`config.mk`:
```
export PLATFORM = ihp-sg13g2
export DESIGN_NAME = multicycle_control_fsm_flat
export DESIGN_NICKNAME = d
export VERILOG_FILES = /design/src/rtl/multicycle_control_fsm_if.sv /design/src/rtl/multicycle_control_fsm.sv /design/src/flat_wrapper.sv
export SDC_FILE = /design/constraint.sdc
export NUM_CORES = 1
export LEC_CHECK = 0
export BUFFER_PORTS_ARGS = -buffer_cell sg13g2_buf_1
export CAP_MARGIN = 10
export CORE_MARGIN = 20
export CORE_UTILIZATION = 40
export CTS_BUF_LIST = sg13g2_buf_4 sg13g2_buf_8
export DETAILED_ROUTE_END_ITERATION = 8
export PLACE_DENSITY = 0.64
export SKIP_LAST_GASP = 1
export SLEW_MARGIN = 40
export SYNTH_ARGS = -nofsm -noshare
export SYNTH_HDL_FRONTEND = slang
export SYNTH_SLANG_ARGS = --single-unit
```
`constraint.sdc`:
```
create_clock -name clk -period 3.4 [get_ports clk]
set_input_delay 0.85 -clock clk [delete_from_list [all_inputs] [get_ports clk]]
set_output_delay 0.85 -clock clk [all_outputs]
set_load 0.01 [all_outputs]
```
`src/rtl/multicycle_control_fsm_if.sv`:
```
// Handshake and datapath-control bundle between the multi-cycle controller
// (master) and the instruction memory / register file / ALU datapath (slave).
interface multicycle_control_fsm_if #(
    parameter int OPC_W = 6,
    parameter int CNT_W = 16
);
    logic [OPC_W-1:0] opcode;
    logic             mem_ready;
    logic             zero;
    logic             reg_dst;
    logic             alu_src;
    logic             mem_to_reg;
    logic             reg_write;
    logic             mem_read;
    logic             mem_write;
    logic             branch;
    logic [1:0]       alu_op;
    logic             pc_write;
    logic             ir_write;
    logic             illegal;
    logic [CNT_W-1:0] retired;

    modport master (
        input  opcode, mem_ready, zero,
        output reg_dst, alu_src, mem_to_reg, reg_write, mem_read, mem_write,
               branch, alu_op, pc_write, ir_write, illegal, retired
    );

    modport slave (
        output opcode, mem_ready, zero,
        input  reg_dst, alu_src, mem_to_reg, reg_write, mem_read, mem_write,
               branch, alu_op, pc_write, ir_write, illegal, retired
    );
endinterface

```
`src/rtl/multicycle_control_fsm.sv`:
```
// Multi-cycle instruction controller: FETCH/DECODE/EXECUTE/MEM/WB sequencing,
// mem_ready handshake, illegal-opcode pulse and retired-instruction counter.
//
// state    | meaning
// ---------+--------------------------------------------------------------
// S_FETCH  | read instruction memory; load IR and bump PC on mem_ready
// S_DECODE | classify latched opcode; unknown opcode pulses illegal
// S_EXEC   | ALU operation; BEQ resolves branch and retires here
// S_MEM    | data memory access held until mem_ready
// S_WB     | register-file write, retires
module multicycle_control_fsm #(
    parameter int               OPC_W    = 6,
    parameter logic [OPC_W-1:0] OP_RTYPE = 6'b000000,
    parameter logic [OPC_W-1:0] OP_LW    = 6'b100011,
    parameter logic [OPC_W-1:0] OP_SW    = 6'b101011,
    parameter logic [OPC_W-1:0] OP_BEQ   = 6'b000100,
    parameter logic [OPC_W-1:0] OP_ADDI  = 6'b001000,
    parameter int               CNT_W    = 16
) (
    input logic                      clk,
    input logic                      reset,
    multicycle_control_fsm_if.master ctl
);
    localparam logic [2:0] S_FETCH  = 3'd0;
    localparam logic [2:0] S_DECODE = 3'd1;
    localparam logic [2:0] S_EXEC   = 3'd2;
    localparam logic [2:0] S_MEM    = 3'd3;
    localparam logic [2:0] S_WB     = 3'd4;

    logic [2:0]       state_q, state_d;
    logic [OPC_W-1:0] opc_q, opc_d;
    logic [CNT_W-1:0] retired_q, retired_d;
    logic             retire;
    logic             is_r, is_lw, is_sw, is_beq, is_addi, known;

    assign is_r    = (opc_q == OP_RTYPE);
    assign is_lw   = (opc_q == OP_LW);
    assign is_sw   = (opc_q == OP_SW);
    assign is_beq  = (opc_q == OP_BEQ);
    assign is_addi = (opc_q == OP_ADDI);
    assign known   = is_r | is_lw | is_sw | is_beq | is_addi;

    always_comb begin
        state_d = state_q;
        opc_d   = opc_q;
        retire  = 1'b0;
        case (state_q)
            S_FETCH: begin
                if (ctl.mem_ready) begin
                    opc_d   = ctl.opcode;
                    state_d = S_DECODE;
                end
            end
            S_DECODE: state_d = known ? S_EXEC : S_FETCH;
            S_EXEC: begin
                if (is_r || is_addi) begin
                    state_d = S_WB;
                end else if (is_lw || is_sw) begin
                    state_d = S_MEM;
                end else begin
                    state_d = S_FETCH;
                    retire  = 1'b1;
                end
            end
            S_MEM: begin
                if (ctl.mem_ready) begin
                    if (is_lw) begin
                        state_d = S_WB;
                    end else begin
                        state_d = S_FETCH;
                        retire  = 1'b1;
                    end
                end
            end
            S_WB: begin
                state_d = S_FETCH;
                retire  = 1'b1;
            end
            default: state_d = S_FETCH;
        endcase
    end

    assign retired_d = retire ? retired_q + {{(CNT_W-1){1'b0}}, 1'b1} : retired_q;

    always_ff @(posedge clk or posedge reset) begin
        if (reset) begin
            state_q   <= S_FETCH;
            opc_q     <= '0;
            retired_q <= '0;
        end else begin
            state_q   <= state_d;
            opc_q     <= opc_d;
            retired_q <= retired_d;
        end
    end

    // ALU setup is held from EXECUTE through MEM/WB: there is no ALU-out
    // register, so the address / result must stay stable while it is consumed.
    always_comb begin
        ctl.reg_dst    = 1'b0;
        ctl.alu_src    = 1'b0;
        ctl.mem_to_reg = 1'b0;
        ctl.reg_write  = 1'b0;
        ctl.mem_read   = 1'b0;
        ctl.mem_write  = 1'b0;
        ctl.branch     = 1'b0;
        ctl.alu_op     = 2'b00;
        ctl.pc_write   = 1'b0;
        ctl.ir_write   = 1'b0;
        ctl.illegal    = 1'b0;
        if (state_q == S_EXEC || state_q == S_MEM || state_q == S_WB) begin
            ctl.alu_op  = is_r ? 2'b10 : (is_beq ? 2'b01 : 2'b00);
            ctl.alu_src = is_lw | is_sw | is_addi;
        end
        case (state_q)
            S_FETCH: begin
                ctl.mem_read = 1'b1;
                ctl.ir_write = ctl.mem_ready & ~reset;
                ctl.pc_write = ctl.mem_ready & ~reset;
            end
            S_DECODE: ctl.illegal = ~known;
            S_EXEC: begin
                ctl.branch   = is_beq & ctl.zero;
                ctl.pc_write = is_beq & ctl.zero;
            end
            S_MEM: begin
                ctl.mem_read  = is_lw;
                ctl.mem_write = is_sw;
            end
            S_WB: begin
                ctl.reg_write  = 1'b1;
                ctl.reg_dst    = is_r;
                ctl.mem_to_reg = is_lw;
            end
            default: ;
        endcase
    end

    assign ctl.retired = retired_q;
endmodule
```
`src/flat_wrapper.sv`:
```
// flat-port wrapper written by rule: the top's interface ports become plain ports
module multicycle_control_fsm_flat 
#(
    parameter int               OPC_W    = 6,
    parameter logic [OPC_W-1:0] OP_RTYPE = 6'b000000,
    parameter logic [OPC_W-1:0] OP_LW    = 6'b100011,
    parameter logic [OPC_W-1:0] OP_SW    = 6'b101011,
    parameter logic [OPC_W-1:0] OP_BEQ   = 6'b000100,
    parameter logic [OPC_W-1:0] OP_ADDI  = 6'b001000,
    parameter int               CNT_W    = 16
)
  (clk, reset, ctl_opcode, ctl_mem_ready, ctl_zero, ctl_reg_dst, ctl_alu_src, ctl_mem_to_reg, ctl_reg_write, ctl_mem_read, ctl_mem_write, ctl_branch, ctl_alu_op, ctl_pc_write, ctl_ir_write, ctl_illegal, ctl_retired);
  multicycle_control_fsm_if #(.OPC_W(OPC_W), .CNT_W(CNT_W)) ctl_i ();
  input logic clk;
  input logic reset;
  input wire logic [$bits(ctl_i.opcode)-1:0] ctl_opcode;
  input wire logic [$bits(ctl_i.mem_ready)-1:0] ctl_mem_ready;
  input wire logic [$bits(ctl_i.zero)-1:0] ctl_zero;
  output wire logic [$bits(ctl_i.reg_dst)-1:0] ctl_reg_dst;
  output wire logic [$bits(ctl_i.alu_src)-1:0] ctl_alu_src;
  output wire logic [$bits(ctl_i.mem_to_reg)-1:0] ctl_mem_to_reg;
  output wire logic [$bits(ctl_i.reg_write)-1:0] ctl_reg_write;
  output wire logic [$bits(ctl_i.mem_read)-1:0] ctl_mem_read;
  output wire logic [$bits(ctl_i.mem_write)-1:0] ctl_mem_write;
  output wire logic [$bits(ctl_i.branch)-1:0] ctl_branch;
  output wire logic [$bits(ctl_i.alu_op)-1:0] ctl_alu_op;
  output wire logic [$bits(ctl_i.pc_write)-1:0] ctl_pc_write;
  output wire logic [$bits(ctl_i.ir_write)-1:0] ctl_ir_write;
  output wire logic [$bits(ctl_i.illegal)-1:0] ctl_illegal;
  output wire logic [$bits(ctl_i.retired)-1:0] ctl_retired;
  assign ctl_i.opcode = ctl_opcode;
  assign ctl_i.mem_ready = ctl_mem_ready;
  assign ctl_i.zero = ctl_zero;
  assign ctl_reg_dst = ctl_i.reg_dst;
  assign ctl_alu_src = ctl_i.alu_src;
  assign ctl_mem_to_reg = ctl_i.mem_to_reg;
  assign ctl_reg_write = ctl_i.reg_write;
  assign ctl_mem_read = ctl_i.mem_read;
  assign ctl_mem_write = ctl_i.mem_write;
  assign ctl_branch = ctl_i.branch;
  assign ctl_alu_op = ctl_i.alu_op;
  assign ctl_pc_write = ctl_i.pc_write;
  assign ctl_ir_write = ctl_i.ir_write;
  assign ctl_illegal = ctl_i.illegal;
  assign ctl_retired = ctl_i.retired;
  multicycle_control_fsm #(.OPC_W(OPC_W), .OP_RTYPE(OP_RTYPE), .OP_LW(OP_LW), .OP_SW(OP_SW), .OP_BEQ(OP_BEQ), .OP_ADDI(OP_ADDI), .CNT_W(CNT_W)) u_core (.clk(clk), .reset(reset), .ctl(ctl_i));
endmodule
```
==> impl_results.md, run 1 <==
- Run status: finished, final reports clean
- Synth unique cells: 29
- Final TNS setup: 0 ns
- Final HPWL DP: 3460 um
- ANT cells: 0
- First-pass DRT Iterations: 4
- Antenna-violating nets left: 0
- Synth warn: 1
- # Taps: 0
- CP cell instances: buf_1 -> nand3b_1 -> nor2_1 -> or2_1 -> buf_1
- Tot GR Track Use: 4.33%
- Die X: 117 um
- Fin crit period: 2.47 ns
- Initial DRC count: 46
- Fin. Hold Viols: 0
- Slowest-stage cell, CP: nand3b_1
- Sequential fraction of the synthesis area: 51.2%
- Clock share of power: 14.3%
- Largest cells by area after synthesis: dfrbpq_1 51%, nor2_1 5.5%, xnor2_1 5.5%
- Total CTS buffers: 5
- Vias in the first global route: 1,077
- Final Skew: 0.00322 ns
- Final period util: 72.7%
- Startpoint types: input port
- Initial antenna violation count: 0
- Post-synth top area share: 51.2%
- Max-slew headroom: 78.1%
- Hold_buf cts: 0
- FF+latch count, synth: 25
- Reg power frac: 64.4%
- Crit path DAT: 1.62 ns
- Synth area leader: dfrbpq_1
- Combinational Power Share: 21.3%
- Worst skew pair latency: 0.19 ns
- Max Cap Viol: 0
- PwrDens: 305 nW/um^2
- Fmax: 404 MHz
- Final Worst Setup Slack: 0.927 ns
- Max-fanout violation count: 0
- Gr ovfl total: 0
- Final #Nets: 194
- CTS H-tree lvls: 2
- Setup Crit Path Kind: input port to primary output
- Worst path max stage delay: 0.34 ns
- CTS tree: built
- Die height: 117 um
- # resized after CTS: 0
- Largest net degree at the start of global routing: 9
- Critical Path RT: 2.55 ns
- Vias per cell: 5.70
- Endpoints failing setup: 0
- Cell internal pwr: 0.000622 W
- P_sw: 0.000216 W
- Leakage: 181 nW
- First-pass GRT wire length: 6670 um
- Via Count: 1,055
- Die Footprint: 13,800 um^2
- Synthesized area: 2390 um^2
- CTS max path bufs: 2
- IO Count: 38
- Mapped Avg Cell Area: 17.5 um^2
- Share of cells above drive strength 1: 5.41%
- Top FF cell, synth: dfrbpq_1
- Post-CTS setup buffer count: 0
- Post-DR wirelength/cell: 23.0 um
- Peak VDD IR: 7.17 mV
- Root buffer cell: buf_4
- Number of fill cells: 332
- Row cnt: 19
- Post-Route WL: 4260 um
- Synth top cells by count: 25 x dfrbpq_1, 18 x nor2_1, 13 x inv_1, 11 x nor3_1, 9 x xnor2_1
- Cell mode on critical path: buf_1
- Sw Share: 25.8%
- Total power: 0.000839 W
- RSZ-0062 raised after global routing: false
- Core Box Area: 5520 um^2
- Initial Util: 43.4%
- GP Congestion: 0.496
- Min-Delay Path Class: flop to flop
- Max Slew Vio Count: 0
- Residual DRC: 0
- P&R area growth vs syn: 14.9%
- Worst-path maximum fanout: 7
- Mapped Cells: 137
- Worst slack, placed: 0.920 ns
- Port bufs: 37
- Clock sinks: 25
- Worst-Margin Slew: 0.550 ns
- Crit end category: primary output
- Most common cell in the netlist: dfrbpq_1
- Synthesized Nets: 147
- Clk slew on worst S/H paths: 0.04 ns
[metal layers]
metal | part of all wire, % | GRT usage, % | wire length (um) | vias to the layer above
Metal2 | 60 | 12.1 | 2560 | 468
Metal3 | 39 | 6.01 | 1680 | 8
Metal5 | 0 | 0 | 0 | -
Metal1 | - | - | - | 579
Metal4 | 0.38 | 0 | 16 | 0
[worst max-delay path, delay by kind of cell]
family,cells,cell delay (ns)
AND/OR/NAND/NOR,3,0.59
buffers and inverters,2,0.17
[state kept, by name, summed over array words and instances (netlist names)]
name                count
u_core.opc_q            6
u_core.state_q          3
u_core.ctl.retired     16
[power groups by stage]
stage          clock network, W  logic (W)  registers (W)
2_1_floorplan                 0   0.000127       0.000536
3_3_place_gp                  0   0.000176       0.000541
3_5_place_dp                  0   0.000180       0.000545
4_1_cts                0.000124   0.000181       0.000540
5_1_grt                0.000134   0.000200       0.000546
6_report               0.000120   0.000178       0.000540
[through the flow]
step | hold WS (ns) | instances | cell area, um^2 | utilization [%]
floorplan | 0.281 | 137 | 2390 | -
global placement | 0.264 | 177 | 2660 | 48.2
detailed placement | 0.275 | 177 | 2660 | 48.2
CTS | 0.287 | 185 | 2750 | 49.8
global route | 0.296 | 185 | 2750 | 49.8
finish | 0.280 | 185 | 2750 | 49.8
[worst paths after layout]
check	slack [ns]	start	cells after the start	to
min	0.28	u_core.ctl.retired[15]	1	u_core.ctl.retired[15]
min in group asynchronous	1.01	reset	2	u_core.ctl.retired[12]
min reg2reg	0.28	u_core.ctl.retired[15]	1	u_core.ctl.retired[15]
max reg2reg	1.77	u_core.opc_q[2]	6	u_core.ctl.retired[9]
max in group asynchronous	2.11	reset	3	u_core.ctl.retired[9]
max	0.93	ctl_mem_ready	5	ctl_pc_write
[cells by family after synthesis]
family	Yosys count	share of synthesized area [%]
AO/OA/AOI/OAI	8	3.26
buffers and inverters	16	4.85
multiplexers	6	4.55
flip-flops	25	51.2
AND/OR/NAND/NOR	66	26.5
XOR/XNOR	16	9.70
[cells in the final DEF (no fill, tap or decap), types with 3 or more instances in the layout]
cell      synthesis  layout
xnor2_1           9       9
xor2_1            7       7
buf_4             1       5
buf_1             1      43
nor2_1           18      18
mux2_1            6       6
nor3_1           11      11
dfrbpq_1         25      25
and3_1            3       3
a21oi_1           5       5
inv_1            13      16
nand3_1           4       4
nand2_1           8       8
nor4_1            5       5
[cell type report]
type                            instances  area [um^2]  share of cell area [%]
Timing Repair Buffer                   43          312                    11.4
Inverter                               13         70.8                    2.57
Multi-Input combinational cell         96         1050                    38.3
Clock buffer                            5         72.6                    2.64
Clock inverter                          3         16.3                   0.594
Sequential cell                        25         1220                    44.6
Note: power is estimated with default switching activity, not from simulation.
==> run 2, diff against run 1 <==
--- a/config.mk
+++ b/config.mk
@@ -11,7 +11,7 @@
 export CORE_UTILIZATION = 40
 export CTS_BUF_LIST = sg13g2_buf_4 sg13g2_buf_8
 export DETAILED_ROUTE_END_ITERATION = 8
-export PLACE_DENSITY = 0.64
+export PLACE_DENSITY = 0.66
 export SKIP_LAST_GASP = 1
 export SLEW_MARGIN = 40
 export SYNTH_ARGS = -nofsm -noshare
==> constraint.sdc (replaced) <==
create_clock -name clk -period 2.06 [get_ports clk]
set_input_delay 0.515 -clock clk [delete_from_list [all_inputs] [get_ports clk]]
set_output_delay 0.515 -clock clk [all_outputs]
set_load 0.01 [all_outputs]
==> run 2 against run 1 <==
Against the previous run: setup slack lost 0.60 ns; highest routed layer unchanged; critical path type is now flop to primary output; via count is essentially flat; first-iteration DRC count shrank 11%; combinational power grew 66%.
==> impl_results.md, run 2 (synthesis gave the netlist of run 1 again) <==
- Root buffer cell: buf_4
- Final Skew: 0.00290 ns
- First-pass DRT Iterations: 4
- Final TNS setup: 0 ns
- Worst-path maximum fanout: 5
- Vias in the first global route: 1,152
- Post-CTS setup buffer count: 0
- Vias per cell: 5.61
- RSZ-0062 raised after global routing: false
- Fmax: 576 MHz
- Worst reg-to-reg setup slack: 0.52 ns
- CTS H-tree lvls: 2
- Gr ovfl total: 0
- Run status: finished, final reports clean
- Peak VDD IR: 3.44 mV
- Max-slew headroom: 79.4%
- GP Congestion: 0.505
- Endpoints failing setup: 0
- P&R area growth vs syn: 15.8%
- Leakage: 178 nW
- Number of fill cells: 346
- Startpoint types: flop
- Final #Nets: 197
- Port bufs: 37
- Reg-to-reg startpoint: u_core.opc_q[5]
- Metal3 Usage GRT: 6.65%
- Worst skew pair latency: 0.19 ns
- Metal2 Use GR: 12.4%
- First-pass GRT wire length: 7190 um
- Max Cap Viol: 0
- Die Footprint: 13,800 um^2
- Residual DRC: 0
- Clk slew on worst S/H paths: 0.05 ns
- Fin crit period: 1.74 ns
- Max Slew Vio Count: 0
- Crit path DAT: 1.22 ns
- Tot GR Track Use: 4.58%
- Max FFs per register: 16
- Multi-input gate area: 1050 um^2
- Initial Util: 43.4%
- Die X: 117 um
- Die height: 117 um
- Critical Path Sink: ctl_mem_read
- Via Count: 1,054
- # Taps: 0
- Setup Crit Path Kind: flop to primary output
- Min-Delay Path Class: flop to flop
- Core Box Area: 5520 um^2
- IO Count: 38
- Clock sinks: 25
- Total CTS buffers: 5
- Initial antenna violation count: 0
- Antenna-violating nets left: 0
- PwrDens: 498 nW/um^2
- Worst Setup SP: u_core.opc_q[2]
- Metal4 Use GR: 0%
- CTS tree: built
- Final core utilization: 50.2%
- Fin. Hold Viols: 0
- Crit end category: primary output
- Initial DRC count: 41
- Largest net degree at the start of global routing: 9
- R2R cell count: 6
- Hold_buf cts: 0
- ANT cells: 0
- Row cnt: 19
- Final period util: 84.3%
- Post-DR wirelength/cell: 22.8 um
- Post-Route WL: 4290 um
- Share of cells above drive strength 1: 5.32%
- Max-fanout violation count: 0
- Most common cell after layout, fill and taps aside: buf_1
- Most frequent cells in the layout: 46 x buf_1, 25 x dfrbpq_1, 18 x nor2_1
- Worst-Margin Slew: 0.517 ns
- # resized after CTS: 0
- Final HPWL DP: 3570 um
- Register area: 1220 um^2
- CTS max path bufs: 2
- RR Endpoint: u_core.ctl.retired[6]
- GR peak layer: Metal2
- Critical Path RT: 1.54 ns
==> run 2: cell count changes in the layout (fill, tap and decap cells not counted) <==
cell and delta:
buf_1 +3
==> run 2: cell type report <==
cell class | count | share of cell area [%]
multi-input cells | 96 | 38.0
clock buffers | 5 | 2.62
clock inverters | 3 | 0.589
flip-flops and latches | 25 | 44.2
inverters | 13 | 2.55
repair buffers | 46 | 12.0
==> run 2: worst min path at each step <==
stage | startpoint | endpoint | slack [ns] | depth (start not counted)
floorplan | u_core.ctl.retired[15] | u_core.ctl.retired[15] | 0.28 | 1
global placement | u_core.ctl.retired[15] | u_core.ctl.retired[15] | 0.26 | 1
detailed placement | u_core.ctl.retired[15] | u_core.ctl.retired[15] | 0.27 | 1
CTS | u_core.ctl.retired[15] | u_core.ctl.retired[15] | 0.29 | 1
global route | u_core.ctl.retired[15] | u_core.ctl.retired[15] | 0.31 | 1
finish | u_core.ctl.retired[15] | u_core.ctl.retired[15] | 0.28 | 1
==> run 2: per-layer routing <==
layer / wire, um / up-vias
Metal5: 0 / -
Metal4: 75 / 0
Metal3: 1680 / 14
Metal2: 2530 / 456
Metal1: - / 584
==> run 2: where the power goes <==
part / internal (W) / switching, W
registers: 0.000799 / 0.0000897
clock network: 0.0000940 / 0.000101
logic: 0.000135 / 0.000159
total: 0.00103 / 0.000350
==> run 2: worst max-delay path, cell delays in order (launching register included) <==
cell      delay, ns
dfrbpq_1       0.20
nor2_1         0.14
and4_1         0.26
nor2b_1        0.18
a21oi_1        0.10
nor2_1         0.07
buf_1          0.10
==> run 2: through the flow <==
stage | std cells | instance area [um^2] | hold slack (ns) | total power (W) | setup WS [ns]
5_1_grt | 188 | 2770 | 0.307 | 0.00146 | 0.220
4_1_cts | 188 | 2770 | 0.285 | 0.00140 | 0.307
3_3_place_gp | 180 | 2680 | 0.265 | 0.00119 | 0.372
3_5_place_dp | 180 | 2680 | 0.272 | 0.00120 | 0.292
6_report | 188 | 2770 | 0.278 | 0.00138 | 0.324
2_1_floorplan | 137 | 2390 | 0.281 | 0.00110 | 0.570
==> run 3, diff against run 2 <==
--- a/config.mk
+++ b/config.mk
@@ -11,7 +11,7 @@
 export CORE_UTILIZATION = 40
 export CTS_BUF_LIST = sg13g2_buf_4 sg13g2_buf_8
 export DETAILED_ROUTE_END_ITERATION = 8
-export PLACE_DENSITY = 0.66
+export PLACE_DENSITY = 0.64
 export SKIP_LAST_GASP = 1
 export SLEW_MARGIN = 40
 export SYNTH_ARGS = -nofsm -noshare
==> constraint.sdc (replaced) <==
create_clock -name clk -period 1.6 [get_ports clk]
set_input_delay 0.4 -clock clk [delete_from_list [all_inputs] [get_ports clk]]
set_output_delay 0.4 -clock clk [all_outputs]
set_load 0.01 [all_outputs]
==> run 3 against run 2 <==
Against the previous run: clock-buffer cell count unchanged; sequential share of layout area decreased by 0.32 points; non-clock buffer count increased by 1; highest routed layer is now Metal5; hold slack improved by 0.0019 ns; global-route usage decreased by 0.15 points; die area unchanged; final cell count increased by 0.53%; clock power increased by 31%; cell area increased by 0.72%; register-to-register slack got worse by 0.21 ns; combinational power increased by 34%; critical endpoint unchanged; first-iteration DRC count increased by 110%.
==> impl_results.md, run 3 (synthesis gave the netlist of run 1 again) <==
- Row cnt: 19
- P&R area growth vs syn: 16.6%
- Initial antenna violation count: 0
- Max FFs per register: 16
- ANT cells: 0
- Max-fanout violation count: 0
- Crit path DAT: 1.15 ns
- Leakage: 177 nW
- Endpoints failing setup: 0
- Port bufs: 37
- Worst-path maximum fanout: 5
- Post-DR wirelength/cell: 23.3 um
- Fmax: 645 MHz
- GP Congestion: 0.497
- Final HPWL DP: 3520 um
- Startpoint types: flop
- Final Skew: 0.00294 ns
- Clock sinks: 25
- Final TNS setup: 0 ns
- Fin. Hold Viols: 0
- Max-slew headroom: 90.7%
- Max Cap Viol: 0
- # Taps: 0
- Initial Util: 43.4%
- Worst skew pair latency: 0.20 ns
- Setup Crit Path Kind: flop to primary output
- Largest net degree at the start of global routing: 9
- Peak VDD IR: 4.63 mV
- Crit end category: primary output
- Final core utilization: 50.6%
- Die X: 117 um
- Total CTS buffers: 5
- Number of fill cells: 339
- IO Count: 38
- Post-Route WL: 4410 um
- Min-Delay Path Class: flop to flop
- Clk slew on worst S/H paths: 0.05 ns
- Most common cell after layout, fill and taps aside: buf_1
- First-pass GRT wire length: 6800 um
- Max Slew Vio Count: 0
- Tot GR Track Use: 4.43%
- Run status: finished, final reports clean
- Die height: 117 um
- Vias in the first global route: 1,091
- PwrDens: 645 nW/um^2
- First-pass DRT Iterations: 4
- Core Box Area: 5520 um^2
- Final period util: 96.9%
- Worst-Margin Slew: 0.232 ns
- Hold_buf cts: 0
- Final #Nets: 198
- Vias per cell: 5.75
- Critical Path RT: 1.20 ns
- Antenna-violating nets left: 0
- Most frequent cells in the layout: 47 x buf_1, 25 x dfrbpq_1, 16 x inv_1, 16 x nor2_1, 11 x nor3_1
- Gr ovfl total: 0
- Root buffer cell: buf_4
- RSZ-0062 raised after global routing: true
- CTS H-tree lvls: 2
- Share of cells above drive strength 1: 7.41%
- Initial DRC count: 85
- CTS max path bufs: 2
- Residual DRC: 0
- Worst reg-to-reg setup slack: 0.31 ns
- CTS tree: built
- Via Count: 1,087
- Fin crit period: 1.55 ns
- Die Footprint: 13,800 um^2
-- run 3: cell types whose count changed in the layout (fill, tap and decap cells not counted) --
cell	change
nor2b_1	-1
nor2_2	+2
and4_1	-1
nor2_1	-2
nor2b_2	+1
buf_1	+1
and4_2	+1
-- run 3: worst paths after layout --
path | start | end | cells after the start
max in group asynchronous | reset | u_core.ctl.retired[7] | 3
worst min-delay path | u_core.ctl.retired[15] | u_core.ctl.retired[15] | 1
worst max register to register | u_core.opc_q[1] | u_core.ctl.retired[6] | 6
min in group asynchronous | reset | u_core.opc_q[1] | 2
worst max-delay path | u_core.opc_q[2] | ctl_mem_read | 6
worst min register to register | u_core.ctl.retired[15] | u_core.ctl.retired[15] | 1
-- run 3: area by class of cell --
| type | count | area (um^2) | share of cell area [%] |
|---|---|---|---|
| flip-flops and latches | 25 | 1220 | 43.9 |
| multi-input cells | 96 | 1070 | 38.2 |
| repair buffers | 47 | 341 | 12.2 |
| clock buffers | 5 | 72.6 | 2.60 |
| inverters | 13 | 70.8 | 2.54 |
| clock inverters | 3 | 16.3 | 0.585 |
-- run 3: timing repair --
| item | 4_1_cts | 5_1_grt |
|---|---|---|
| setup endpoints to repair | 1 | 3 |
| gates resized for setup | 3 | 1 |
| setup buffers | 0 | 2 |
-- run 3: metrics by stage --
| stage | cells | cell area [um^2] | power (W) | setup WS [ns] | hold slack, ns |
|---|---|---|---|---|---|
| floorplan | 137 | 2390 | 0.00141 | 0.340 | 0.281 |
| global placement | 179 | 2670 | 0.00153 | 0.190 | 0.264 |
| detailed placement | 179 | 2670 | 0.00154 | 0.150 | 0.275 |
| CTS | 187 | 2770 | 0.00181 | 0.0404 | 0.288 |
| global route | 189 | 2790 | 0.00190 | -0.0232 | 0.298 |
| finish | 189 | 2790 | 0.00180 | 0.0494 | 0.280 |
-- run 3: per-layer routing --
metal | track usage [%] | wire length, um | part of all wire (%) | up-vias
Metal5 | 0 | 20 | 0.45 | -
Metal4 | 0 | 72 | 1.6 | 2
Metal3 | 5.98 | 1700 | 39 | 21
Metal2 | 12.6 | 2620 | 59 | 480
Metal1 | - | - | - | 584
-- run 3: worst max-delay path: stages (launching register included) --
cell and delay (ns):
dfrbpq_1 0.20, nor2_2 0.10, and4_2 0.24, nor2b_2 0.14, a21oi_1 0.07, nor2_1 0.08, buf_1 0.11
-- run 3: power by group --
group / switching, W / internal (W) / total (W)
Combinational: 0.000214 / 0.000180 / 0.000395
Sequential: 0.000120 / 0.00103 / 0.00115
Clock: 0.000135 / 0.000121 / 0.000256
Total: 0.000469 / 0.00133 / 0.00180
